File: src/rtl/keypad_pkg.sv
// keypad_pkg: shared FSM states, matrix geometry and key encodings for the keypad scanner.
package keypad_pkg;
  localparam int ROW_N = 4;
  localparam int COL_N = 4;
  localparam logic [4:0] KEY_NONE = 5'b1_0000;
  localparam logic [ROW_N-1:0] ROW_RST = 4'b1110;
  typedef enum logic [1:0] {ST_SCAN, ST_DEBOUNCE, ST_PRESSED, ST_RELEASE} state_t;
  // {hit, col}: hit only when exactly one column is pulled low
  function automatic logic [2:0] col_decode(input logic [COL_N-1:0] c);
    return c == 4'b1110 ? 3'b100 : c == 4'b1101 ? 3'b101 :
           c == 4'b1011 ? 3'b110 : c == 4'b0111 ? 3'b111 : 3'b000;
  endfunction
endpackage

File: src/rtl/keypad_tick_gen.sv
// keypad_tick_gen: free-running divider emitting a one-cycle tick every DIV clocks.
module keypad_tick_gen #(
  parameter int DIV = 50_000
) (
  input  logic clk,
  input  logic rst_n,
  output logic tick
);
  localparam int W = DIV > 1 ? $clog2(DIV) : 1;
  localparam logic [W-1:0] TC = W'(DIV - 1);
  logic [W-1:0] cnt;
  assign tick = cnt == TC;
  always_ff @(posedge clk or negedge rst_n)
    if (!rst_n) cnt <= '0;
    else cnt <= tick ? '0 : cnt + 1'b1;
endmodule

File: src/rtl/keypad_scanner.sv
// keypad_scanner: 4x4 active-low matrix scan with debounce, one key code per press.
// Optional auto-repeat while held is enabled by defining KEYPAD_REPEAT_EN.
module keypad_scanner
  import keypad_pkg::*;
#(
  parameter int CLK_HZ        = 50_000_000,
  parameter int SCAN_HZ       = 1_000,
  parameter int DEBOUNCE_TK   = 20,
  parameter int REPEAT_DLY_TK = 500,
  parameter int REPEAT_PER_TK = 100
) (
  input  logic             clk_50mhz,
  input  logic             rst,
  input  logic [COL_N-1:0] col_in,
  output logic [ROW_N-1:0] row_out,
  output logic [3:0]       key_code,
  output logic             key_valid,
  output logic             key_held
);
  localparam int CW = $clog2(DEBOUNCE_TK + 2);
  logic tick, scan_done, seen, present, valid_n, held_n;
  logic [COL_N-1:0] col_m, col_s;
  logic [1:0] row;
  logic [2:0] dec;
  logic [4:0] acc, res;
  logic [3:0] cand, cand_n, code_n;
  logic [CW-1:0] cnt, cnt_n, cnt_inc;
  state_t st, st_n;
  keypad_tick_gen #(.DIV(CLK_HZ / SCAN_HZ)) u_tick (.clk(clk_50mhz), .rst_n(rst), .tick(tick));
  // acc carries the first hit of the scan in progress; seen tracks whether cand appeared anywhere
  assign dec = col_decode(col_s);
  assign scan_done = tick && row == 2'd3;
  assign res = !acc[4] ? acc : dec[2] ? {1'b0, row, dec[1:0]} : KEY_NONE;
  assign present = seen || (dec[2] && {row, dec[1:0]} == cand);
  assign cnt_inc = cnt + 1'b1;
`ifdef KEYPAD_REPEAT_EN
  localparam int DLY_SC = REPEAT_DLY_TK / ROW_N;
  localparam int PER_SC = REPEAT_PER_TK / ROW_N;
  localparam int RW = $clog2(DLY_SC + PER_SC + 2);
  logic [RW-1:0] rpt, rpt_n, rpt_inc;
  logic rpt_on, rpt_on_n;
  assign rpt_inc = rpt + 1'b1;
  always_ff @(posedge clk_50mhz or negedge rst)
    if (!rst) begin
      rpt <= '0;
      rpt_on <= 1'b0;
    end else begin
      rpt <= rpt_n;
      rpt_on <= rpt_on_n;
    end
`endif
  always_ff @(posedge clk_50mhz or negedge rst)
    if (!rst) begin
      col_m <= '1;
      col_s <= '1;
      row_out <= ROW_RST;
      row <= '0;
      acc <= KEY_NONE;
      seen <= 1'b0;
      st <= ST_SCAN;
      cand <= '0;
      cnt <= '0;
      key_code <= '0;
      key_valid <= 1'b0;
      key_held <= 1'b0;
    end else begin
      col_m <= col_in;
      col_s <= col_m;
      st <= st_n;
      cand <= cand_n;
      cnt <= cnt_n;
      key_code <= code_n;
      key_valid <= valid_n;
      key_held <= held_n;
      if (tick) begin
        row_out <= {row_out[ROW_N-2:0], row_out[ROW_N-1]};
        row <= row + 1'b1;
        acc <= scan_done ? KEY_NONE : res;
        seen <= !scan_done && present;
      end
    end
  always_comb begin
    st_n = st;
    cand_n = cand;
    cnt_n = cnt;
    code_n = key_code;
    held_n = key_held;
    valid_n = 1'b0;
`ifdef KEYPAD_REPEAT_EN
    rpt_n = st == ST_PRESSED ? rpt : '0;
    rpt_on_n = st == ST_PRESSED && rpt_on;
`endif
    if (scan_done)
      case (st)
        ST_SCAN:
          if (!res[4]) begin
            cand_n = res[3:0];
            cnt_n = CW'(1);
            st_n = ST_DEBOUNCE;
          end
        ST_DEBOUNCE:
          if (res == {1'b0, cand}) begin
            cnt_n = cnt_inc;
            if (cnt_inc >= CW'(DEBOUNCE_TK)) begin
              cnt_n = '0;
              code_n = cand;
              valid_n = 1'b1;
              held_n = 1'b1;
              st_n = ST_PRESSED;
            end
          end else begin
            cnt_n = '0;
            st_n = ST_SCAN;
          end
        ST_PRESSED: begin
          cnt_n = present ? '0 : CW'(1);
          st_n = present ? ST_PRESSED : ST_RELEASE;
`ifdef KEYPAD_REPEAT_EN
          if (present) begin
            rpt_n = rpt_inc;
            if (rpt_inc >= (rpt_on ? RW'(PER_SC) : RW'(DLY_SC))) begin
              rpt_n = '0;
              rpt_on_n = 1'b1;
              valid_n = 1'b1;
            end
          end
`endif
        end
        ST_RELEASE:
          if (present) begin
            cnt_n = '0;
            st_n = ST_PRESSED;
          end else begin
            cnt_n = cnt_inc;
            if (cnt_inc >= CW'(DEBOUNCE_TK)) begin
              cnt_n = '0;
              held_n = 1'b0;
              st_n = ST_SCAN;
            end
          end
        default: st_n = ST_SCAN;
      endcase
  end
endmodule

File: config.mk
export PLATFORM = ihp-sg13g2
export DESIGN_NAME = keypad_scanner
export DESIGN_NICKNAME = d
export VERILOG_FILES = /design/src/rtl/keypad_pkg.sv /design/src/rtl/keypad_tick_gen.sv /design/src/rtl/keypad_scanner.sv
export SDC_FILE = /design/constraint.sdc
export NUM_CORES = 1
export LEC_CHECK = 0
export BUFFER_PORTS_ARGS = -buffer_cell sg13g2_buf_2
export CAP_MARGIN = 25
export CELL_PAD_IN_SITES_DETAIL_PLACEMENT = 1
export CELL_PAD_IN_SITES_GLOBAL_PLACEMENT = 2
export CORE_MARGIN = 20
export CORE_UTILIZATION = 25
export DETAILED_ROUTE_END_ITERATION = 10
export PLACE_DENSITY_LB_ADDON = 0.2
export SLEW_MARGIN = 20
export SYNTH_ARGS = -nofsm -noshare
export SYNTH_HDL_FRONTEND = slang
export SYNTH_SLANG_ARGS = --single-unit
File: constraint.sdc
create_clock -name clk_50mhz -period 1.4 [get_ports clk_50mhz]
set_input_delay 0 -clock clk_50mhz [delete_from_list [all_inputs] [get_ports clk_50mhz]]
set_output_delay 0 -clock clk_50mhz [all_outputs]
set_load 0.05 [all_outputs]
* Yosys cells after proc, flatten, opt, wreduce, memory -nomap -nowiden
Cells that the tools add are included.
** Word-level totals
- Latch bits :: 0
- Word-level logic and storage cells :: 78
- Bits in read-only memories :: 0
- Bits in writable memories :: 0
- Bits of input ports :: 6
- Memories kept :: 0
- Output and inout port bits :: 10
- Flip-flop bits (word level) :: 53
** Operators by class
- Add/subtract/negate cells :: 3
- Mux-type cells :: 30
- Equality and inequality tests :: 18
- Bitwise operators :: 1
- Divide/modulo/power cells :: 0
- Reductions and logical operators :: 12
- Shifts and indexed selects :: 0
- Magnitude comparators :: 1
- $mul :: 0
** Operator list (count)
- two-way mux 5 bit :: 7
- one-hot mux 5 bit (4 select lines) :: 1
- adder 16 x 1 -> 16 bit, second input constant :: 1
- == test 16 bit, second input constant :: 1
- two-way mux 16 bit :: 1
- == test 4 bit, second input constant :: 3
- two-way mux 3 bit :: 4
- two-way mux 1 bit :: 10
- two-way mux 2 bit :: 5
- != test 2 bit, second input constant :: 5
- one-hot mux 2 bit (4 select lines) :: 1
- AND reduction 4 bit :: 2
- == test 2 bit, second input constant :: 3
- != test 3 bit, second input constant :: 2
- AND reduction 6 bit :: 1
- adder 5 x 1 -> 5 bit, second input constant :: 1
- == test 5 x 4 -> 1 bit :: 1
- greater-or-equal comparator 5 bit, second input constant :: 1
- == test 4 x 3 -> 1 bit, second input constant :: 1
- == test 4 bit :: 1
- logical AND 1 bit :: 3
- AND reduction 3 bit :: 1
- adder 2 x 1 -> 2 bit, second input constant :: 1
- == test 2 x 1 -> 1 bit, second input constant :: 1
- 7 further kinds :: 7

* Depth between registers and ports, before layout
Gate-level depths: netlist of run 1.
- Depth after elaboration :: 11
- Gate-level depth with buffers :: 10
- Mapped depth without buffers :: 7

* Hierarchy
A second synthesis of run 1 with hierarchy kept.
** Unflattened totals
- Cell total of the unflattened synthesis :: 252
- Area, all modules :: 4710.0 um^2
** By module, submodules not included
- keypad_scanner :: cells each 184, seq. area each 1812.6 um^2, times used 1, area an instance 3363.7 um^2
- keypad_tick_gen :: cells each 68, seq. area each 783.8 um^2, times used 1, area an instance 1346.3 um^2

* Worst setup path after synthesis of run 1
No wires, ideal clock.
- Path kind :: register to register
- From :: reg acc[4]
- To :: reg key_code[0]
- Slack :: 0.080 ns
- Period minus slack after synthesis :: 1.320 ns
- Buffers on the path :: 1
- Stages on the path, launching flop included :: 9
- Required time :: 1.279 ns
- Data arrival time :: 1.200 ns
- Library setup time :: 0.121 ns
- Cell sequence :: dfrbpq_1 buf_8 nor3_2 nor3_1 or4_1 or2_1 nor4_2 nand2b_2 mux2_1
** On the way
- Longest elaborated chain between the ends :: 3
** RTL lines
- start, declared :: RTL line keypad_scanner.sv:25 : logic [4:0] acc, res;
- start signal, assigned :: RTL line keypad_scanner.sv:78 : acc <= scan_done ? KEY_NONE : res;
- two-way mux 5 bit :: RTL line keypad_scanner.sv:33 : assign res = !acc[4] ? acc : dec[2] ? {1'b0, row, dec[1:0]} : KEY_NONE;
- == test 5 x 4 -> 1 bit :: RTL line keypad_scanner.sv:102 : if (res == {1'b0, cand}) begin
- AND reduction 4 bit (no source line)
- end signal, assigned :: RTL line keypad_scanner.sv:72 : key_code <= code_n;
- end, declared :: RTL line keypad_scanner.sv:16 : output logic [3:0] key_code,
No other way between the ends.
A chain may end at the register's enable or synchronous reset.

* Final worst setup path of run 1
- From :: reg col_s[3]
- To :: reg cnt[3]
** On the way
- Longest elaborated chain between the ends :: 10
- Elaborated cells on any way between the ends :: 19
- Those cells by class :: eq/ne (7); mux (9); reduce/logical (3)
** RTL lines
- start, declared :: RTL line keypad_scanner.sv:22 : logic [COL_N-1:0] col_m, col_s;
- start signal, assigned :: RTL line keypad_scanner.sv:68 : col_s <= col_m;
- == test 4 x 3 -> 1 bit :: RTL line keypad_pkg.sv:11 : c == 4'b1011 ? 3'b110 : c == 4'b0111 ? 3'b111 : 3'b000;
- two-way mux 3 bit (2 in series) :: RTL line keypad_pkg.sv:11
- two-way mux 3 bit :: RTL line keypad_pkg.sv:10 : return c == 4'b1110 ? 3'b100 : c == 4'b1101 ? 3'b101 :
- two-way mux 3 bit * :: RTL line keypad_pkg.sv:10
- two-way mux 5 bit or == test 4 bit (tied branches) :: RTL line keypad_scanner.sv:33, keypad_scanner.sv:34
- two-way mux 5 bit or logical AND 1 bit (tied branches) :: RTL line keypad_scanner.sv:33, keypad_scanner.sv:34
- == test 5 x 4 -> 1 bit or logical OR 1 bit (tied branches) :: RTL line keypad_scanner.sv:102, keypad_scanner.sv:34
- two-way mux 5 bit, on equally long branches :: RTL line keypad_scanner.sv:102, keypad_scanner.sv:130
- one-hot mux 5 bit (4 select lines) :: RTL line keypad_scanner.sv:94 : case (st)
- end signal, assigned :: RTL line keypad_scanner.sv:71 : cnt <= cnt_n;
- end, declared :: RTL line keypad_scanner.sv:27 : logic [CW-1:0] cnt, cnt_n, cnt_inc;
Every way passes the cells marked *; elsewhere a longest branch is shown, timed or not.

==> results of run 1 <==
## final timing paths
check | from | to | cells past startpoint
max | col_s[3] | cnt[3] | 9
min | rst | u_tick.cnt[6] | 1
max reg2reg | col_s[3] | cnt[3] | 9
min reg2reg | col_m[2] | col_s[2] | 0
max in group asynchronous | rst | key_code[1] | 3
min in group clk_50mhz | col_m[2] | col_s[2] | 0
## logic make-up (layout without fill, tap and decap cells)
logic type | count (synthesis) | after routing
AO/OA/AOI/OAI | 31 | 31
XOR/XNOR | 25 | 25
AND/OR/NAND/NOR | 134 | 134
buffers and inverters | 29 | 129
multiplexers | 9 | 9
flip-flops | 53 | 53
## layer usage
| metal | share of wire, % | track usage [%] | vias to the layer above |
|---|---|---|---|
| Metal1 | - | - | 1199 |
| Metal2 | 54 | 9.49 | 973 |
| Metal3 | 45 | 6.64 | 21 |
| Metal4 | 1.2 | 0 | 0 |
| Metal5 | 0 | 0 | - |
## timing repair
item,4_1_cts,5_1_grt
hold endpoints to repair,4,0
gates resized for setup,9,16
pin swaps,8,17
hold buffers,4,0
setup endpoints to repair,15,17
setup buffers,5,13
## cell usage after synthesis (4+ instances only)
cell type,n
buf_4,6
nor2_1,20
xnor2_1,16
or3_1,4
o21ai_1,17
nand2b_1,5
dfrbpq_1,53
nor3_1,6
a21oi_1,6
nor4_1,4
inv_1,16
or2_1,7
nand4_1,13
xor2_1,9
nand3_1,12
mux2_1,9
nor2b_1,4
nand2_1,33
and2_1,6
## area by class of cell
type	instances	area, um2
Inverter	16	87.1
Multi-Input combinational cell	199	2170
Sequential cell	53	2610
Fill cell	1387	13200
Timing Repair Buffer	101	893
Clock inverter	3	16.3
Clock buffer	9	212
## critical path: cells and delay by family (launching register included)
family          cells  cell delay, ns
simple gates        4            0.40
flops               1            0.22
buf+inv             2            0.22
compound gates      3            0.42
## registers in the layout (all words and copies together) (netlist names)
register,flops
acc,5
cand,4
cnt,5
col_m,4
col_s,4
key_code,4
key_held,1
key_valid,1
row,2
row_out,4
seen,1
st,2
u_tick.cnt,16
## report_power, final
group	internal, uW	switching, uW	total (uW)
Combinational	49.6	54.0	104
Clock	480	384	864
Sequential	2040	7.67	2050
Total	2570	445	3020
## metrics by stage
step | setup TNS, ns | worst slack (ns) | util [%] | total power [uW]
global route | -1.00 | -0.122 | 31.3 | 3110
detailed placement | -0.455 | -0.0782 | 28.4 | 2150
CTS | 0 | 0.00181 | 30.3 | 3040
floorplan | 0 | 0.0796 | - | 2100
finish | 0 | 0.00595 | 31.3 | 3020
global placement | -0.192 | -0.0458 | 28.4 | 2150
==> results_dict.tcl, run 1 <==
set metrics [dict create \
    worstHoldPathType "in -> async" \
    ant_nets 0 \
    hpwlAfterDp_mm 7.00 \
    vias_per_cell 5.76 \
    grtUsageTotal_pct 3.96 \
    final_common_cell "buf_1" \
    yosys_warnings 1 \
    max_freq_mhz 717 \
    synth.top_cell.area_share_pct 52.2 \
    path_max_fanout 8 \
    port_buffers 15 \
    rows 36 \
    ys_seq_area_share_pct 52.2 \
    nWellTaps 0 \
    clk_pin_slew_ns 0.03 \
    finalWirelength_mm 9.28 \
    final_area_um2 5980 \
    p_leak_uw 0.816 \
    rrSetupSlack_ns 0.006 \
    fin_nets 386 \
    slew_headroom_pct 87.3 \
    hold_ws_ns 0.0485 \
    crit_type "reg -> reg" \
    power_density_nw_per_um2 504 \
    core_area_um2 19100 \
    muxShareOfSynthArea_pct 3.28 \
    avgSynthCellArea_um2 17.7 \
    final_hold_viol_count 0 \
    dr.pass1.iters 4 \
    setup_viol 0 \
    cts_tree "built" \
    status "completed" \
    synth.net_count 287 \
    synthXorXnorAreaFrac_pct 7.30 \
    synth_seq_cells 53 \
    die-area_um2 32800 \
    syn_inst 281 \
    num_vias 2193 \
    area_growth_syn_to_layout_pct 20.3 \
    synth_comb_area_leader "simple AND/OR/NAND/NOR gates" \
    finalCritPeriodShare_pct 99.6 \
    wire_per_inst_um 24.4 \
    clock_tree.buffer_depth 2 \
    drive_gt1_share_pct 17.8 \
    cp_cell_sequence "buf_1, nor3_1, o21ai_1, a221oi_1, or3_1, o21ai_1, buf_2, nand4_1, nand3_1" \
    end_kind "flip-flop" \
    htreeDepth 3 \
    ir_drop_uv 3290 \
    clkSinkCount 53 \
    slowest_stage "dfrbpq_2" \
    first_iter_violations 96 \
    drv_fanout 0 \
    clkLatencyLatePin_ns 0.18 \
    die_h_um 181 \
    dr_wl_metal3_mm 4.20 \
    maxCapViolCount 0 \
    syn_area_um2 4970 \
    ys_types 36 \
    cp-start-kind "flip-flop" \
    tightest_slew_ns 0.318 \
    period_minus_slack_ns 1.39 \
    yosys.area_share.simple_pct 25.6 \
    gp_congestion 0.493 \
    cp_slowest_stage_delay_ns 0.22 \
    start_util_pct 26.0 \
    gr-total-overflow 0 \
    route.metal4.wl_um 112 \
    metal2Wirelength_mm 4.97 \
    rsz0062_at_grt "true" \
    synthTopCellsByArea "dfrbpq_1 52%, nand2_1 4.8%, xnor2_1 4.7%, mux2_1 3.3%, o21ai_1 3.1%" \
    chipWidth_um 181 \
    numCtsBuffers 9 \
    finalMaxSlewViolations 0 \
    grt_first_pass_wirelength_mm 14.8 \
    stdcell_count 381 \
    crit_required_ns 1.46 \
    synthFlopType "dfrbpq_1" \
    post-route-drc-count 0 \
    root_buffer "buf_8" \
    grt_max_degree 9 \
    grt_pass1_vias 2344 \
    antenna_found_initial 0 \
    synth_compound_area_share_pct 6.35 \
    place_inst 348 \
    skew_ns 0.00348 \
    final_cell_mix "67 x buf_1, 46 x dfrbpq_1, 31 x nand2_1" \
    synth_top_area_cell "dfrbpq_1" \
    place_area_um2 5440 \
    critPathArrivalTime_ns 1.45 \
    ios 16 \
    cpMostUsedCell "o21ai_1" \
    antenna_cells 0 \
]
No activity file was read; power rests on OpenSTA's default activity.
==> run 2: changes to the inputs <==
--- a/config.mk
+++ b/config.mk
@@ -9,10 +9,12 @@
 export CAP_MARGIN = 25
 export CELL_PAD_IN_SITES_DETAIL_PLACEMENT = 1
 export CELL_PAD_IN_SITES_GLOBAL_PLACEMENT = 2
+export CORE_ASPECT_RATIO = 1.25
 export CORE_MARGIN = 20
 export CORE_UTILIZATION = 25
 export DETAILED_ROUTE_END_ITERATION = 10
 export PLACE_DENSITY_LB_ADDON = 0.2
+export SKIP_LAST_GASP = 1
 export SLEW_MARGIN = 20
 export SYNTH_ARGS = -nofsm -noshare
 export SYNTH_HDL_FRONTEND = slang
==> run 2 against run 1 <==
The flow now finishes with violations (setup timing). Worst setup slack worse by 0.053 ns. Critical path depth unchanged. Cell count increased by 1.6%. Non-clock buffer count up 6. Wire length fell by 0.79%. Utilization fell by 0.12 points. Cell area is 1.5% higher. Via count rose by 0.64%. Global-route usage about the same. Die area rose by 0.22%. Total power barely moved. Clock-buffer cell count unchanged.
==> results_dict.tcl, run 2 (synthesized netlist as in run 1, its figures left out) <==
set metrics [dict create \
    largestRegisters "u_tick.cnt: 16 flops, acc: 5 flops, cnt: 5 flops" \
    cp-start-kind "flip-flop" \
    gp_congestion 0.486 \
    clkSinkCount 53 \
    numCtsBuffers 9 \
    grt_max_degree 9 \
    cp.depth 9 \
    power_density_nw_per_um2 498 \
    period_minus_slack_ns 1.45 \
    violations "setup timing" \
    skew_ns 0.00374 \
    gr-total-overflow 0 \
    final_common_cell "buf_1" \
    setup_tns_ns -0.217 \
    first_iter_violations 77 \
    ios 16 \
    worstHoldPathType "in -> async" \
    antenna_cells 0 \
    route.metal4.wl_um 46 \
    stdcell_count 387 \
    r2r_start "acc[4]" \
    slowest_stage "or4_1" \
    crit_required_ns 1.46 \
    metal2_usage_pct 10.5 \
    grt_first_pass_wirelength_mm 14.7 \
    rsz0062_at_grt "true" \
    num_vias 2207 \
    clk_pin_slew_ns 0.03 \
    use_metal4_pct 0 \
    dr_wl_metal3_mm 3.96 \
    ant_nets 0 \
    start_util_pct 25.5 \
    rows 41 \
    fin_ws_ns -0.0474 \
    path_max_fanout 8 \
    post-route-drc-count 0 \
    clock_tree.buffer_depth 2 \
    die_h_um 198 \
    htreeDepth 3 \
    final_cell_mix "67 x buf_1, 47 x dfrbpq_1, 31 x nand2_1" \
    dr.pass1.iters 4 \
    hpwlAfterDp_mm 7.20 \
    cts_tree "built" \
    drv_fanout 0 \
    finalMaxSlewViolations 0 \
    maxCapViolCount 0 \
    fin_nets 392 \
    p_leak_uw 0.836 \
    ir_drop_uv 6770 \
    vias_per_cell 5.70 \
    wire_per_inst_um 23.8 \
    drive_gt1_share_pct 17.6 \
    crit_type "reg -> reg" \
    area_growth_syn_to_layout_pct 22.1 \
    crit_start "acc[4]" \
    setup_viol 10 \
    chipWidth_um 166 \
    tightest_slew_ns 0.303 \
    final_hold_viol_count 0 \
    antenna_found_initial 0 \
    worst-r2r-cell-count 9 \
    metal3_usage_pct 5.91 \
    grt-busiest-layer "Metal2" \
    largest_reg_flops 16 \
    critPathTopFamily "simple AND/OR/NAND/NOR gates" \
    port_buffers 15 \
    finalCritPeriodShare_pct 103 \
    finalWirelength_mm 9.21 \
    status "finished, violations left" \
    slew_headroom_pct 87.9 \
    place_inst 359 \
    hold_ws_ns 0.0544 \
    metal2Wirelength_mm 5.19 \
    nWellTaps 0 \
    top_register "u_tick.cnt" \
    cp_cell_sequence "buf_8, and2_1, nor3_1, or4_1, or3_1, o21ai_1, buf_4, nand4_1, nand3_1" \
    core_area_um2 19500 \
    dpl_worst_slack_ns -0.0891 \
    grtUsageTotal_pct 3.97 \
    root_buffer "buf_8" \
    crit_buf_inv 2 \
    clkLatencyLatePin_ns 0.18 \
    critPathArrivalTime_ns 1.50 \
    end_kind "flip-flop" \
    max_freq_mhz 691 \
    die-area_um2 32800 \
    grt_pass1_vias 2331 \
    cp_slowest_stage_delay_ns 0.25 \
]
-- run 2: final cells by class --
| cell class | instances | area [um2] |
|---|---|---|
| clock buffer | 9 | 212 |
| fill | 1414 | 13400 |
| clock inverter | 3 | 16.3 |
| sequential | 53 | 2610 |
| inverter | 16 | 87.1 |
| timing repair buffer | 107 | 1010 |
| multi-input combinational | 199 | 2140 |
-- run 2: worst paths after layout --
| path | end | slack (ns) |
|---|---|---|
| worst max-delay path | cnt[1] | -0.05 |
| worst min-delay path | u_tick.cnt[12] | 0.05 |
| worst max register to register | cnt[1] | -0.05 |
| worst min register to register | col_s[0] | 0.19 |
| max in group asynchronous | key_code[3] | 0.88 |
| min in group clk_50mhz | col_s[0] | 0.19 |
-- run 2: power by group --
group	switching, uW	internal [uW]	total, uW
combinational	52.7	50.9	104
sequential	6.72	2040	2050
clock	387	480	868
total	447	2570	3020
-- run 2: timing repair --
item,4_1_cts,5_1_grt
gates resized for setup,10,8
pin swaps,15,14
setup buffers,2,10
setup endpoints to repair,12,18
hold endpoints to repair,4,0
gates cloned,0,0
hold buffers,4,0
-- run 2: per-layer routing --
metal   part of all wire (%)  vias up
Metal1                     -     1216
Metal2                    56      977
Metal3                    43       12
Metal4                  0.50        2
Metal5                 0.022        -
-- run 2: metrics by stage --
| step | power, uW | area [um2] | util (%) |
|---|---|---|---|
| after floorplan | 2100 | 4970 | - |
| after global placement | 2160 | 5600 | 28.7 |
| after detailed placement | 2160 | 5600 | 28.7 |
| after CTS | 3050 | 5950 | 30.5 |
| after global routing | 3120 | 6070 | 31.1 |
| final | 3020 | 6070 | 31.1 |
==> run 3: changes to the inputs <==
--- a/config.mk
+++ b/config.mk
@@ -13,6 +13,7 @@
 export CORE_MARGIN = 20
 export CORE_UTILIZATION = 25
 export DETAILED_ROUTE_END_ITERATION = 10
+export HOLD_SLACK_MARGIN = 0.08
 export PLACE_DENSITY_LB_ADDON = 0.2
 export SKIP_LAST_GASP = 1
 export SLEW_MARGIN = 20
==> constraint.sdc (replaced) <==
create_clock -name clk_50mhz -period 1.62 [get_ports clk_50mhz]
set_input_delay 0 -clock clk_50mhz [delete_from_list [all_inputs] [get_ports clk_50mhz]]
set_output_delay 0 -clock clk_50mhz [all_outputs]
set_load 0.05 [all_outputs]
==> run 3 against run 2 <==
The run now ends clean. Wire length down 5.1%. First-iteration DRC count up 10%. Critical path depth unchanged. Total power down 14%. Hold slack better by 0.14 ns. Clock power down 12%. Worst setup slack better by 0.17 ns. Utilization down 2.6 points. Flip-flop and latch count unchanged. Non-clock buffer count down 51. Cell area down 8.4%. Critical endpoint unchanged. Highest routed layer is now Metal4.
==> results_dict.tcl, run 3 (synthesized netlist as in run 1, its figures left out) <==
set metrics [dict create \
    nWellTaps 0 \
    finalCritPeriodShare_pct 92.4 \
    holdPathEnd "col_s[0]" \
    core_area_um2 19500 \
    clk_pin_slew_ns 0.03 \
    hold_start "col_m[0]" \
    seq_area_um2 2600 \
    antenna_cells 0 \
    vias_per_cell 6.06 \
    rsz0062_at_grt "false" \
    port_buffers 15 \
    end_kind "flip-flop" \
    top_register "u_tick.cnt" \
    crit_type "reg -> reg" \
    cp_cell_sequence "buf_1, o21ai_1, nor2b_1, a221oi_1, buf_2, buf_1, a21oi_1, nand4_1, nand3_1" \
    r2r_start "col_s[3]" \
    num_vias 2036 \
    chipWidth_um 166 \
    start_util_pct 25.5 \
    die_h_um 198 \
    critPathTopFamily "buffers and inverters" \
    cpMostUsedCell "buf_1" \
    power_density_nw_per_um2 469 \
    final_cell_mix "50 x dfrbpq_1, 33 x nand2_1, 27 x buf_1" \
    dr.pass1.iters 3 \
    hold_ws_ns 0.193 \
    clkSinkCount 53 \
    cp_slowest_stage_delay_ns 0.26 \
    largestRegisters "u_tick.cnt: 16 flops, acc: 5 flops, cnt: 5 flops" \
    r2r_end "cnt[1]" \
    slowest_stage "dfrbpq_1" \
    tightest_slew_ns 0.233 \
    grt_first_pass_wirelength_mm 14.2 \
    max_freq_mhz 668 \
    setup_viol 0 \
    fin_util_pct 28.5 \
    period_minus_slack_ns 1.50 \
    clock_tree.buffer_depth 2 \
    setup_tns_ns 0 \
    maxCapViolCount 0 \
    worstHoldPathType "reg -> reg" \
    drv_fanout 0 \
    htreeDepth 3 \
    finalMaxSlewViolations 0 \
    ios 16 \
    skew_ns 0.00414 \
    path_max_fanout 7 \
    multi_input_area_um2 2120 \
    finalWirelength_mm 8.73 \
    area_growth_syn_to_layout_pct 11.8 \
    crit_required_ns 1.68 \
    hpwlAfterDp_mm 6.45 \
    status "completed" \
    fillers 1420 \
    final_hold_viol_count 0 \
    fin_nets 341 \
    cp-start-kind "flip-flop" \
    numCtsBuffers 9 \
    antenna_found_initial 0 \
    clkLatencyLatePin_ns 0.18 \
    die-area_um2 32800 \
    rows 41 \
    drive_gt1_share_pct 14.0 \
    root_buffer "buf_8" \
    first_iter_violations 85 \
    post-route-drc-count 0 \
    crit_buf_inv 3 \
    grt_pass1_vias 2245 \
    wire_per_inst_um 26.0 \
    final_common_cell "dfrbpq_1" \
    critPathArrivalTime_ns 1.56 \
    ir_drop_uv 4170 \
    grt_max_degree 9 \
    p_leak_uw 0.864 \
    gr-total-overflow 0 \
    worst-r2r-cell-count 9 \
    hold-path-cell-count 0 \
    ant_nets 0 \
    slew_headroom_pct 90.7 \
    rrSetupSlack_ns 0.12 \
    cts_tree "built" \
    largest_reg_flops 16 \
    gp_congestion 0.490 \
    grtUsageTotal_pct 3.83 \
]
-- run 3: through the flow --
stage / power (uW) / cells / worst slack, ns / area [um2]
floorplan: 1820 / 281 / 0.300 / 4970
global placement: 1850 / 314 / 0.0161 / 5200
detailed placement: 1850 / 314 / 0.0255 / 5200
CTS: 2640 / 331 / 0.0159 / 5510
global route: 2700 / 336 / 0.00263 / 5560
finish: 2610 / 336 / 0.123 / 5560
-- run 3: repair_timing --
item                                   in CTS  in global routing
setup buffers                               0                  5
resized for setup                           0                  3
endpoints found under the hold margin       9                  0
setup endpoints to repair                   0                  9
hold buffers                                5                  0
-- run 3: power by group --
part           switching, uW  internal (uW)  total, uW
logic                   40.5           33.8       74.3
registers               6.64           1760       1770
clock network            347            415        763
total                    394           2210       2610
-- run 3: how the worst max path moves through the flow --
stage / cells past startpoint / from / endpoint / slack, ns
after floorplan: 8 / acc[4] / key_code[0] / 0.30
after global placement: 8 / acc[4] / key_code[1] / 0.02
after detailed placement: 8 / acc[4] / key_code[3] / 0.03
after CTS: 8 / acc[4] / key_code[3] / 0.02
after global routing: 9 / col_s[1] / cnt[0] / 0.003
final: 9 / col_s[3] / cnt[1] / 0.12
-- run 3: final cells by class --
class | count | area share, %
flip-flops and latches | 53 | 46.8
multi-input cells | 199 | 38.1
repair buffers | 56 | 9.46
clock buffers | 9 | 3.82
inverters | 16 | 1.57
clock inverters | 3 | 0.294
-- run 3: layer usage --
metal,GRT usage [%],wire (um),vias up
Metal1,-,-,1111
Metal2,9.87,4860,920
Metal3,5.95,3860,5
Metal4,0,21,0
Metal5,0,0,-
